### src/rtl/alu_issue.sv
`default_nettype none
// ============================================================================
//  Module   : alu_issue
//  Purpose  : Single-entry ALU issue register. Resolves operand forwarding
//             from EX/MEM and MEM/WB, detects load-use hazards and inserts
//             bubbles, and presents a fully registered payload to the ALU.
//  Revision : 1.0  initial release
// ============================================================================
module alu_issue (
  input  logic        clk_i,
  input  logic        rst_i,
  // decode handshake
  input  logic        dec_valid_i,
  output logic        dec_ready_o,
  // decode payload
  input  logic [3:0]  dec_op_type_i,
  input  logic [6:0]  dec_fu_op_i,
  input  logic [4:0]  dec_rs1_i,
  input  logic [4:0]  dec_rs2_i,
  input  logic        dec_use_rs1_i,
  input  logic        dec_use_rs2_i,
  input  logic [63:0] dec_rs1_data_i,
  input  logic [63:0] dec_rs2_data_i,
  input  logic [63:0] dec_imm_i,
  input  logic        dec_use_imm_i,
  input  logic [4:0]  dec_rd_i,
  // EX/MEM forward
  input  logic        exmem_wen_i,
  input  logic        exmem_is_load_i,
  input  logic [4:0]  exmem_rd_i,
  input  logic [63:0] exmem_data_i,
  // MEM/WB forward
  input  logic        memwb_wen_i,
  input  logic [4:0]  memwb_rd_i,
  input  logic [63:0] memwb_data_i,
  // control
  input  logic        ex_stall_i,
  input  logic        flush_i,
  // ALU side
  output logic        ex_valid_o,
  output logic [3:0]  op_type_o,
  output logic [6:0]  fu_op_o,
  output logic [63:0] operand_a_o,
  output logic [63:0] operand_b_o,
  output logic [63:0] imm_o,
  output logic [4:0]  rd_o,
  output logic [31:0] stall_cnt_o
);

  localparam logic [4:0]  C_X0      = 5'd0;
  localparam logic [31:0] C_CNT_MAX = 32'hFFFF_FFFF;

  logic        w_hazard;
  logic        w_accept;
  logic [63:0] w_fwd_rs1;
  logic [63:0] w_fwd_rs2;

  logic        ex_valid_q,  ex_valid_d;
  logic [3:0]  op_type_q,   op_type_d;
  logic [6:0]  fu_op_q,     fu_op_d;
  logic [63:0] operand_a_q, operand_a_d;
  logic [63:0] operand_b_q, operand_b_d;
  logic [63:0] imm_q,       imm_d;
  logic [4:0]  rd_q,        rd_d;
  logic [31:0] stall_cnt_q, stall_cnt_d;

  // Load-use hazard: a load in EX/MEM whose result a decoded source needs.
  always_comb begin
    w_hazard = dec_valid_i & exmem_wen_i & exmem_is_load_i & (exmem_rd_i != C_X0) &
               ((dec_use_rs1_i & (dec_rs1_i == exmem_rd_i)) |
                (dec_use_rs2_i & (dec_rs2_i == exmem_rd_i)));
    // Ready is held low during reset so nothing is consumed from decode.
    dec_ready_o = ~rst_i & ~ex_stall_i & ~w_hazard & ~flush_i;
    w_accept    = dec_valid_i & dec_ready_o;
  end

  // Operand forwarding: youngest producer wins; x0 always reads the file value.
  // An EX/MEM load is skipped because its data is not available yet.
  always_comb begin
    w_fwd_rs1 = dec_rs1_data_i;
    if (dec_rs1_i != C_X0) begin
      if (exmem_wen_i && !exmem_is_load_i && (exmem_rd_i == dec_rs1_i))
        w_fwd_rs1 = exmem_data_i;
      else if (memwb_wen_i && (memwb_rd_i == dec_rs1_i))
        w_fwd_rs1 = memwb_data_i;
    end
    w_fwd_rs2 = dec_rs2_data_i;
    if (dec_rs2_i != C_X0) begin
      if (exmem_wen_i && !exmem_is_load_i && (exmem_rd_i == dec_rs2_i))
        w_fwd_rs2 = exmem_data_i;
      else if (memwb_wen_i && (memwb_rd_i == dec_rs2_i))
        w_fwd_rs2 = memwb_data_i;
    end
  end

  // Issue slot next state: flush kills, stall holds, otherwise load or bubble.
  // On a bubble the payload fields keep their previous (defined) contents.
  always_comb begin
    ex_valid_d  = ex_valid_q;
    op_type_d   = op_type_q;
    fu_op_d     = fu_op_q;
    operand_a_d = operand_a_q;
    operand_b_d = operand_b_q;
    imm_d       = imm_q;
    rd_d        = rd_q;
    stall_cnt_d = stall_cnt_q;
    if (flush_i) begin
      ex_valid_d = 1'b0;
    end else if (!ex_stall_i) begin
      if (w_accept) begin
        ex_valid_d  = 1'b1;
        op_type_d   = dec_op_type_i;
        fu_op_d     = dec_fu_op_i;
        operand_a_d = w_fwd_rs1;
        operand_b_d = dec_use_imm_i ? dec_imm_i : w_fwd_rs2;
        imm_d       = dec_imm_i;
        rd_d        = dec_rd_i;
      end else begin
        ex_valid_d = 1'b0;
        if (w_hazard && (stall_cnt_q != C_CNT_MAX))
          stall_cnt_d = stall_cnt_q + 32'd1;
      end
    end
  end

  // State register with synchronous reset overriding every other control.
  always_ff @(posedge clk_i) begin
    if (rst_i) begin
      ex_valid_q  <= 1'b0;
      op_type_q   <= '0;
      fu_op_q     <= '0;
      operand_a_q <= '0;
      operand_b_q <= '0;
      imm_q       <= '0;
      rd_q        <= '0;
      stall_cnt_q <= '0;
    end else begin
      ex_valid_q  <= ex_valid_d;
      op_type_q   <= op_type_d;
      fu_op_q     <= fu_op_d;
      operand_a_q <= operand_a_d;
      operand_b_q <= operand_b_d;
      imm_q       <= imm_d;
      rd_q        <= rd_d;
      stall_cnt_q <= stall_cnt_d;
    end
  end

  assign ex_valid_o  = ex_valid_q;
  assign op_type_o   = op_type_q;
  assign fu_op_o     = fu_op_q;
  assign operand_a_o = operand_a_q;
  assign operand_b_o = operand_b_q;
  assign imm_o       = imm_q;
  assign rd_o        = rd_q;
  assign stall_cnt_o = stall_cnt_q;

endmodule
`default_nettype wire

### config.mk
export PLATFORM = ihp-sg13g2
export DESIGN_NAME = alu_issue
export DESIGN_NICKNAME = d
export VERILOG_FILES = /design/src/rtl/alu_issue.sv
export SDC_FILE = /design/constraint.sdc
export NUM_CORES = 1
export LEC_CHECK = 0
export BUFFER_PORTS_ARGS = -buffer_cell sg13g2_buf_1
export CORE_MARGIN = 25
export CORE_UTILIZATION = 47
export CTS_CLUSTER_DIAMETER = 40
export DETAILED_ROUTE_END_ITERATION = 16
export GPL_ROUTABILITY_DRIVEN = 0
export PLACE_DENSITY = 0.81
export SLEW_MARGIN = 20
export SYNTH_ARGS = -nofsm -noshare
export SYNTH_HDL_FRONTEND = slang
export SYNTH_SLANG_ARGS = --single-unit
### constraint.sdc
create_clock -name clk_i -period 1.5 [get_ports clk_i]
set_clock_uncertainty 0.15 [all_clocks]
set_input_delay 0.075 -clock clk_i [delete_from_list [all_inputs] [get_ports clk_i]]
set_output_delay 0.075 -clock clk_i [all_outputs]
set_load 0.05 [all_outputs]
==> metrics.cfg, run 1 <==
[detailed_routing]
routed_wl_um=133100
via_count=21230
post_drt_via_cell_ratio=6.758
final_antenna_net_count=0
drtIter0Drc=2872
routedWlPerCell_um=42.39
dr.pass1.iters=8
drc=0

[timing]
relSlewSlack_pct=81.36
drv_slew=0
layout_setup_ws_ps=-207.5
hold_violations=0
tightestPinTransition_ps=467.4
max_freq_mhz=585.6
rsz0062_at_grt=yes
setup_viol=138
drv_fanout=0
min_period_over_period_pct=113.8
fin_crit_ps=1708

[synth]
synth.distinct_cells=33
syn_inst=1651
ys_seq_area_share_pct=42.95
synth_top_area_share_pct=42.95
synthFlopType=dfrbpq_1
synth.largest_area_cell=dfrbpq_1
syn_area_per_cell_um2=16.65
synth_area_um2=27490
synth-seq-cells=241
ys_warn_count=1
synth.top_cells.by_area=dfrbpq_1 (43%), mux2_1 (19%), nor2b_1 (5.0%), o21ai_1 (3.7%), a21oi_1 (3.7%)

[floorplanning]
die_h_um=291.8
io_pins=609
row_count=63
start_util_pct=47.90
die-area_um2=85160
core_area_um2=57380
dieWidth_um=291.8
n_tap_cell=0

[grt]
grt_use_metal2_pct=45.73
grt_pass1_vias=19960
grt_overflow=0
busiest_layer=Metal2
grtUsageTotal_pct=19.14
metal3_usage_pct=25.21
antenna_found_initial=1
metal4_usage_pct=8.797
grt_first_pass_wirelength_um=177700
grt_max_degree=9

[outcome]
status=finished with violations
violations=negative setup slack

[job]
cap_violations=0

[worst_setup_path]
worst_ep_arrival_time_ps=1770
cp-endpoint=stall_cnt_o[29]$_SDFFE_PP0P_
reg2regPathDepth=10
r2r-end=stall_cnt_o[29]$_SDFFE_PP0P_
r2r_slack_ps=-210
criticalPathCategory=reg -> reg
critPathCaptureType=flop
start_kind=flop
worstPathRequired_ps=1560
critPathLaunch=stall_cnt_o[12]$_SDFFE_PP0P_
crit_fanout=3
r2r_start=stall_cnt_o[12]$_SDFFE_PP0P_

[worst_hold_path]
hp-class=in -> reg

[place]
portBuffers=608
dp.cells=2671
dpl_cell_area_um2=36140
dp_hpwl_um=78460

[clock_tree]
cts-buffers-inserted=65
path_clk_slew_ps=30
cts_buffer_depth=3
root_buffer=buf_8
cts_tree=built
htree_levels=3
cts.sinks=241
clk_latency_ps=340

[finish]
syn_to_final_growth_pct=66.68
multi_input_area_um2=13700
layout.cells.non_filler=3141
post-route-util_pct=79.84
nets=3461
drive_gt1_share_pct=11.34
regArea_um2=11850
fillers=1821
design_area_um2=45820

[power_and_ir_drop]
peakVddDrop_uv=16120
pwr-share-clk_pct=47.3
p_int_mw=17.60
power_switching_mw=4.604
power_frac_comb_pct=12.1
switching_share_pct=20.73
p_per_area_nw_per_um2=484.7
seq_power_share_pct=40.6
power_leakage_nw=1255

[placed cells by master (no fill, tap or decap), drive strengths merged, types with 66 or more instances in the layout]
cell type	synthesis	final
inv	115	138
a221oi	66	66
or2	69	69
buf	157	1062
nand2	77	77
nor2	91	91
tiehi	1	241
a21oi	112	112
dfrbpq	241	241
mux2	282	282
nor2b	151	151
dlygate4sd3	0	321
o21ai	113	113
[kinds of logic (layout without fill, tap and decap cells)]
| family | after synthesis | in the layout | synth area share, % |
|---|---|---|---|
| compound gates | 327 | 327 | 12.58 |
| buf+inv | 272 | 1521 | 7.888 |
| flops | 241 | 241 | 42.95 |
| xor+xnor | 26 | 26 | 1.373 |
| mux | 282 | 282 | 18.62 |
| simple gates | 502 | 502 | 16.56 |
| other cells | 1 | 242 | 0.02640 |
[per-stage QoR]
step | power (mW) | worst slack [ps] | hold WS [ps] | setup TNS, ps
2_1_floorplan | 10.11 | -102.4 | 34.24 | -1224
3_3_place_gp | 10.85 | -231.4 | 125.1 | -32500
3_5_place_dp | 10.90 | -490.7 | 132.6 | -46530
4_1_cts | 21.60 | -58.70 | 2.941 | -346.0
5_1_grt | 22.54 | -237.4 | 5.392 | -7855
6_report | 22.21 | -207.5 | 33.30 | -7317
[what timing repair did]
| action | CTS | global route |
|---|---|---|
| hold endpoints to repair | 208 | 0 |
| setup buffers | 11 | 25 |
| endpoints found under the setup margin | 46 | 175 |
| gates resized for setup | 15 | 68 |
| pin swaps | 13 | 38 |
| hold buffers | 321 | 0 |
[final cells by class]
cell class | count | area share, %
clock inverter | 23 | 0.4000
multi-input combinational | 1137 | 29.90
antenna | 1 | 0.01188
sequential | 241 | 25.86
tie | 241 | 3.818
timing repair buffer | 1293 | 31.03
clock buffer | 90 | 7.604
inverter | 115 | 1.366
[power groups by stage]
stage,combinational (mW),sequential [mW],clock [mW]
after floorplan,0.797,9.31,0
after global placement,1.79,9.06,0
after detailed placement,1.83,9.06,0
after CTS,2.38,9.00,10.2
after global routing,2.78,9.02,10.8
final,2.68,9.01,10.5
[worst max-delay path, stage by stage, from the launching register on]
cell and delay [ps]:
dfrbpq_2 200, nand4_1 160, buf_2 130, or2_1 120
buf_2 80, or2_1 110, buf_2 90, nor4_2 150
buf_2 140, mux2_1 170, nor2b_1 80
[sequential cells by signal, summed over array words and instances, names as in the netlist]
name and count:
stall_cnt_o 32, op_type_o 4, operand_b_o 64, rd_o 5, ex_valid_o 1, fu_op_o 7
operand_a_o 64, imm_o 64
[synth_stat cells (9+ instances only)]
library cell  number
or3_1             13
buf_2             57
a21oi_1          111
o21ai_1          113
or2_1             69
buf_1             70
inv_1            115
nand2_1           77
a21o_1            34
xnor2_1            9
xor2_1            17
nand3b_1          32
buf_4             21
buf_8              9
mux2_1           282
nor2b_1          151
dfrbpq_1         241
a221oi_1          66
nor4_1            11
nand3_1            9
nor3_1            16
nor2_1            91
[routing by layer]
| metal | share of wire, % | up-vias | wire (µm) |
|---|---|---|---|
| Metal1 | - | 8559 | - |
| Metal2 | 43 | 9976 | 56850 |
| Metal3 | 37 | 2533 | 49020 |
| Metal4 | 20 | 159 | 26420 |
| Metal5 | 0.64 | - | 858 |
[worst min-delay path by stage]
stage	start	to	slack (ps)	depth (start not counted)
floorplan	ex_stall_i	ex_valid_o$_SDFFE_PP0N_	30	2
global placement	ex_stall_i	ex_valid_o$_SDFFE_PP0N_	130	3
detailed placement	flush_i	ex_valid_o$_SDFFE_PP0N_	130	3
CTS	memwb_data_i[43]	operand_b_o[43]$_SDFFE_PP0P_	3	4
global route	memwb_data_i[58]	operand_b_o[58]$_SDFFE_PP0P_	5	4
finish	memwb_data_i[58]	operand_b_o[58]$_SDFFE_PP0P_	30	4
Note: power is estimated with default switching activity, not from simulation.
==> run 2, diff against run 1 <==
Settings changed: ABC_AREA set to 1, CORE_UTILIZATION 47 to 46.
==> run 2 against run 1 <==
Net effect:
- via count rose by 16%
- synthesized area fell by 9.0%
- critical path depth rose by 6
- the flow still finishes with violations (negative setup slack)
- cell area rose by 0.83%
- largest cell class unchanged
- setup slack got worse by 670 ps
- sequential power barely moved
- routed wire length rose by 15%
==> metrics.cfg, run 2 <==
[grt]
antenna_found_initial=1
grtUsageTotal_pct=21.43
grt_max_degree=9
grt_first_pass_wirelength_um=188600
busiest_layer=Metal2
grt_overflow=0
metal3_usage_pct=26.92
metal4_usage_pct=8.171
grt_use_metal2_pct=54.33
grt_pass1_vias=21040

[timing]
hold_violations=0
relSlewSlack_pct=82.91
setup_viol=123
min_period_over_period_pct=158.3
max_freq_mhz=421.2
drv_slew=0
layout_setup_ws_ps=-874.0
tightestPinTransition_ps=428.6
rsz0062_at_grt=yes
fin_crit_ps=2374
drv_fanout=0
holdWs_ps=147.1

[synth]
ys_warn_count=1
synth_commonest_cells=a21oi_1 (425), o21ai_1 (301), dfrbpq_1 (241), inv_1 (182), nand2_1 (180)
synthFlopType=dfrbpq_1
ys_seq_area_share_pct=47.23
synth.largest_area_cell=dfrbpq_1
synth.distinct_cells=27
syn_area_per_cell_um2=13.68
synth_area_um2=25000
synth.top_cells.by_area=dfrbpq_1 (47%), a21oi_1 (15%), o21ai_1 (11%), nand2_1 (5.2%), buf_1 (4.2%)
synth-seq-cells=241
synth_top_area_share_pct=47.23
synth.most_common_cell=a21oi_1
syn_inst=1828

[place]
dp.cells=2929
dpl_cell_area_um2=34350
dp_hpwl_um=81580
place_ws_ps=-494.9
portBuffers=608

[floorplanning]
core_area_um2=53570
n_tap_cell=0
dieWidth_um=283.1
start_util_pct=46.67
io_pins=609
die_h_um=283.1
row_count=61
die-area_um2=80160

[detailed_routing]
dr.pass1.iters=5
routed_wl_um=153300
final_antenna_net_count=0
drc=0
via_count=24570
routedWlPerCell_um=44.46
post_drt_via_cell_ratio=7.126
drtIter0Drc=4206

[clock_tree]
cts.sinks=241
htree_levels=3
root_buffer=buf_8
cts_tree=built
clk_latency_ps=340
path_clk_slew_ps=30
cts-buffers-inserted=59
cts_buffer_depth=3

[finish]
final_cell_mix=buf_1 (865), dlygate4sd3_1 (340), a21oi_1 (337)
fillers=1407
layout_commonest_cell=buf_1
syn_to_final_growth_pct=84.77
design_area_um2=46190
nets=3770
multi_input_area_um2=11980
regArea_um2=11810
layout.cells.non_filler=3448
drive_gt1_share_pct=15.46

[worst_setup_path]
critPathCaptureType=flop
r2r_slack_ps=-870
reg2regPathDepth=16
worst_ep_arrival_time_ps=2440
start_kind=flop
r2r-end=stall_cnt_o[29]$_SDFFE_PP0P_
criticalPathCategory=reg -> reg
worstPathRequired_ps=1560
cp-endpoint=stall_cnt_o[29]$_SDFFE_PP0P_
critPathLaunch=stall_cnt_o[1]$_SDFFE_PP0P_
r2r_start=stall_cnt_o[1]$_SDFFE_PP0P_
crit_fanout=5

[outcome]
violations=negative setup slack
status=finished with violations

[power_and_ir_drop]
p_per_area_nw_per_um2=467.9
peakVddDrop_uv=18240
power_leakage_nw=1046

[worst_hold_path]
hp-class=reg -> reg

[job]
cap_violations=0

-- run 2: cell count changes in the layout (fill, tap and decap cells not counted), moves of 54 or more --
cell      delta
a221oi_1    -65
nand2_2     +56
nor2b_1     -58
buf_1       +80
a21oi_2     +76
a21oi_1    +237
or2_1       -68
o21ai_1    +188
mux2_1     -273
inv_1       +54
-- run 2: kinds of logic after synthesis --
logic type      Yosys count  share of synthesized area (%)
compound gates          761                          27.88
xor+xnor                 11                         0.6387
buf+inv                 332                          8.397
flops                   241                          47.23
mux                       8                         0.5806
other cells               1                        0.02903
simple gates            474                          15.25
-- run 2: what timing repair did --
action / 4_1_cts / 5_1_grt
gates resized for setup: 91 / 290
setup buffers: 44 / 49
pin swaps: 18 / 65
hold buffers: 340 / 0
hold endpoints to repair: 212 / 0
endpoints found under the setup margin: 152 / 239
-- run 2: worst min path at each step --
stage | from | endpoint | slack (ps) | cells past startpoint
6_report | imm_o[21]$_SDFFE_PP0P_ | imm_o[21]$_SDFFE_PP0P_ | 150 | 2
5_1_grt | memwb_data_i[26] | operand_a_o[26]$_SDFFE_PP0P_ | 110 | 5
4_1_cts | memwb_data_i[26] | operand_a_o[26]$_SDFFE_PP0P_ | 20 | 5
3_5_place_dp | imm_o[57]$_SDFFE_PP0P_ | imm_o[57]$_SDFFE_PP0P_ | 130 | 2
3_3_place_gp | op_type_o[1]$_SDFFE_PP0P_ | op_type_o[1]$_SDFFE_PP0P_ | 120 | 2
2_1_floorplan | ex_stall_i | ex_valid_o$_SDFFE_PP0N_ | 40 | 2
-- run 2: stage by stage --
stage	util (%)	total power, mW	setup TNS [ps]
2_1_floorplan	-	9.963	-12720
3_3_place_gp	64.04	10.75	-61590
3_5_place_dp	64.12	10.80	-87430
4_1_cts	82.08	20.74	-11950
5_1_grt	86.23	21.87	-35720
6_report	86.23	21.61	-31200
-- run 2: routing by layer --
| metal | vias to the layer above | routed length [µm] |
|---|---|---|
| Metal1 | 9324 | - |
| Metal2 | 11340 | 62560 |
| Metal3 | 3581 | 52280 |
| Metal4 | 326 | 36340 |
| Metal5 | - | 2131 |
-- run 2: critical path, cell delays in order, from the launching register on --
cell and delay (ps):
dfrbpq_2 190, nand2_2 70, nor3_2 100, nand4_1 170, buf_2 130, nor3_2 100, buf_1 110, nand4_1 110
buf_2 130, nor3_2 160, buf_2 130, nand4_1 80, buf_2 130, nor2_2 130, nand3_1 200, nand2_1 70
nor2b_1 100
-- run 2: where the power goes --
group / internal [mW] / switching, mW
registers: 8.92 / 0.0877
logic: 1.20 / 1.67
clock network: 6.63 / 3.10
total: 16.8 / 4.86
-- run 2: cell type report --
| class | instances | area share (%) |
|---|---|---|
| clock buffer | 75 | 6.658 |
| clock inverter | 30 | 0.5538 |
| antenna | 1 | 0.01178 |
| inverter | 183 | 2.306 |
| sequential | 241 | 25.57 |
| tie | 241 | 3.786 |
| multi-input combinational | 1254 | 25.93 |
| timing repair buffer | 1423 | 35.18 |
==> run 3, diff against run 2 <==
Settings changed: CORE_ASPECT_RATIO set to 2.
==> run 3 against run 2 <==
Net effect:
- the run still ends with negative setup slack unresolved
- flip-flop and latch count unchanged
- total power decreased by 7.2%
- sequential power about the same
- die area increased by 1.8%
- maximum frequency decreased by 2.5%
==> metrics.cfg, run 3 (synthesized netlist as in run 2, its figures left out) <==
[timing]
drv_fanout=0
fin_crit_ps=2435
hold_violations=0
min_period_over_period_pct=162.3
layout_setup_ws_ps=-934.7
rsz0062_at_grt=yes
tightestPinTransition_ps=372.0
setup_tns_ps=-94000
setup_viol=242
max_freq_mhz=410.7
relSlewSlack_pct=85.16
drv_slew=0

[finish]
layout_commonest_cell=buf_1
final_cell_mix=buf_1 (876), o21ai_1 (301), dlygate4sd3_1 (293)
multi_input_area_um2=12390
drive_gt1_share_pct=18.08
regArea_um2=11810
fillers=1118
syn_to_final_growth_pct=90.46
diodes=0
nets=3767

[place]
place_ws_ps=-555.1
portBuffers=608
dp_hpwl_um=81990

[grt]
grt_max_degree=9
antenna_found_initial=0
grtUsageTotal_pct=21.16
grt_first_pass_wirelength_um=185300
grt_overflow=0
grt_pass1_vias=20930

[worst_setup_path]
critPathCaptureType=flop
crit_fanout=6
r2r-end=stall_cnt_o[16]$_SDFFE_PP0P_
critPathLaunch=stall_cnt_o[0]$_SDFFE_PP0P_
r2r_start=stall_cnt_o[0]$_SDFFE_PP0P_
r2r_slack_ps=-930
reg2regPathDepth=16
worstPathRequired_ps=1470
criticalPathCategory=reg -> reg
worst_ep_arrival_time_ps=2410
start_kind=flop
cp-endpoint=stall_cnt_o[16]$_SDFFE_PP0P_

[floorplanning]
row_count=86
die-area_um2=81580
n_tap_cell=0
dieWidth_um=214.8
die_h_um=379.7
core_area_um2=53370
io_pins=609
start_util_pct=46.85

[worst_hold_path]
hp-class=in -> reg
hold_depth=5

[detailed_routing]
final_antenna_net_count=0
post_drt_via_cell_ratio=7.424
routedWlPerCell_um=48.32
routed_wl_um=165200
dr.pass1.iters=6
drtIter0Drc=4164
drc=0
via_count=25380

[clock_tree]
clk_latency_ps=280
cts_buffer_depth=3
cts_tree=built
path_clk_slew_ps=30
root_buffer=buf_16
cts-buffers-inserted=45
cts.sinks=241
htree_levels=3

[job]
cap_violations=0

[power_and_ir_drop]
p_per_area_nw_per_um2=421.2
peakVddDrop_uv=11420
fin_total_pwr_mw=20.05
power_leakage_nw=1027

[outcome]
violations=negative setup slack
status=finished with violations

==> run 3: cell types whose count changed in the layout (fill, tap and decap cells not counted), sizes merged <==
cell and delta:
buf +40, inv -22, dlygate4sd3 -47, antennanp -1
==> run 3: timing repair <==
action                     4_1_cts  5_1_grt
setup buffers                   37       91
resized for setup              108      487
pin swaps                       17      138
setup endpoints to repair       71      239
hold endpoints to repair       210        1
hold buffers                   292        1
gates cloned                     0        0
==> run 3: report_power, final <==
part | switching (mW) | internal [mW]
Sequential | 0.0948 | 8.92
Clock | 2.66 | 5.26
Combinational | 1.81 | 1.31
Total | 4.56 | 15.5
==> run 3: per-layer routing <==
layer	vias up	wire, µm	track usage (%)
Metal4	459	40350	7.662
Metal5	-	2578	0.09113
Metal3	3952	60960	28.95
Metal2	11690	61280	50.81
Metal1	9279	-	-
==> run 3: final cells by class <==
cell class | count | area share (%)
Multi-Input combinational cell | 1254 | 26.03
Clock inverter | 8 | 0.1105
Sequential cell | 241 | 24.81
Tie cell | 241 | 3.673
Clock buffer | 57 | 5.155
Inverter | 183 | 2.263
Timing Repair Buffer | 1434 | 37.96
==> run 3: through the flow <==
step	hold WS (ps)	instances	cell area [µm²]	utilization, %
detailed placement	125.9	2946	34750	65.12
floorplan	35.10	2068	26880	-
global route	8.848	3418	47620	89.23
CTS	1.943	3339	42890	80.37
global placement	123.3	2940	34710	65.03
finish	54.44	3418	47620	89.23
==> run 3: critical path, cell delays in order, from the launching register on <==
cell      delay (ps)
dfrbpq_2         200
nand2_2           90
nor3_2           170
nand4_1          130
buf_2            110
nor3_2            90
nand3_1          130
nor3_2           120
nand3_1          180
nor3_2           150
nand3_1          170
buf_4            150
buf_8            100
buf_8             80
nand3_1           40
nand2_1          100
nor2b_1          130
==> run 3: how the worst min path moves through the flow <==
stage | from | end | slack (ps)
floorplan | ex_stall_i | ex_valid_o$_SDFFE_PP0N_ | 40
global placement | fu_op_o[5]$_SDFFE_PP0P_ | fu_op_o[5]$_SDFFE_PP0P_ | 120
detailed placement | imm_o[23]$_SDFFE_PP0P_ | imm_o[23]$_SDFFE_PP0P_ | 130
CTS | exmem_data_i[5] | operand_a_o[5]$_SDFFE_PP0P_ | 2
global route | dec_rs2_data_i[49] | operand_b_o[49]$_SDFFE_PP0P_ | 9
finish | dec_rs2_data_i[49] | operand_b_o[49]$_SDFFE_PP0P_ | 50
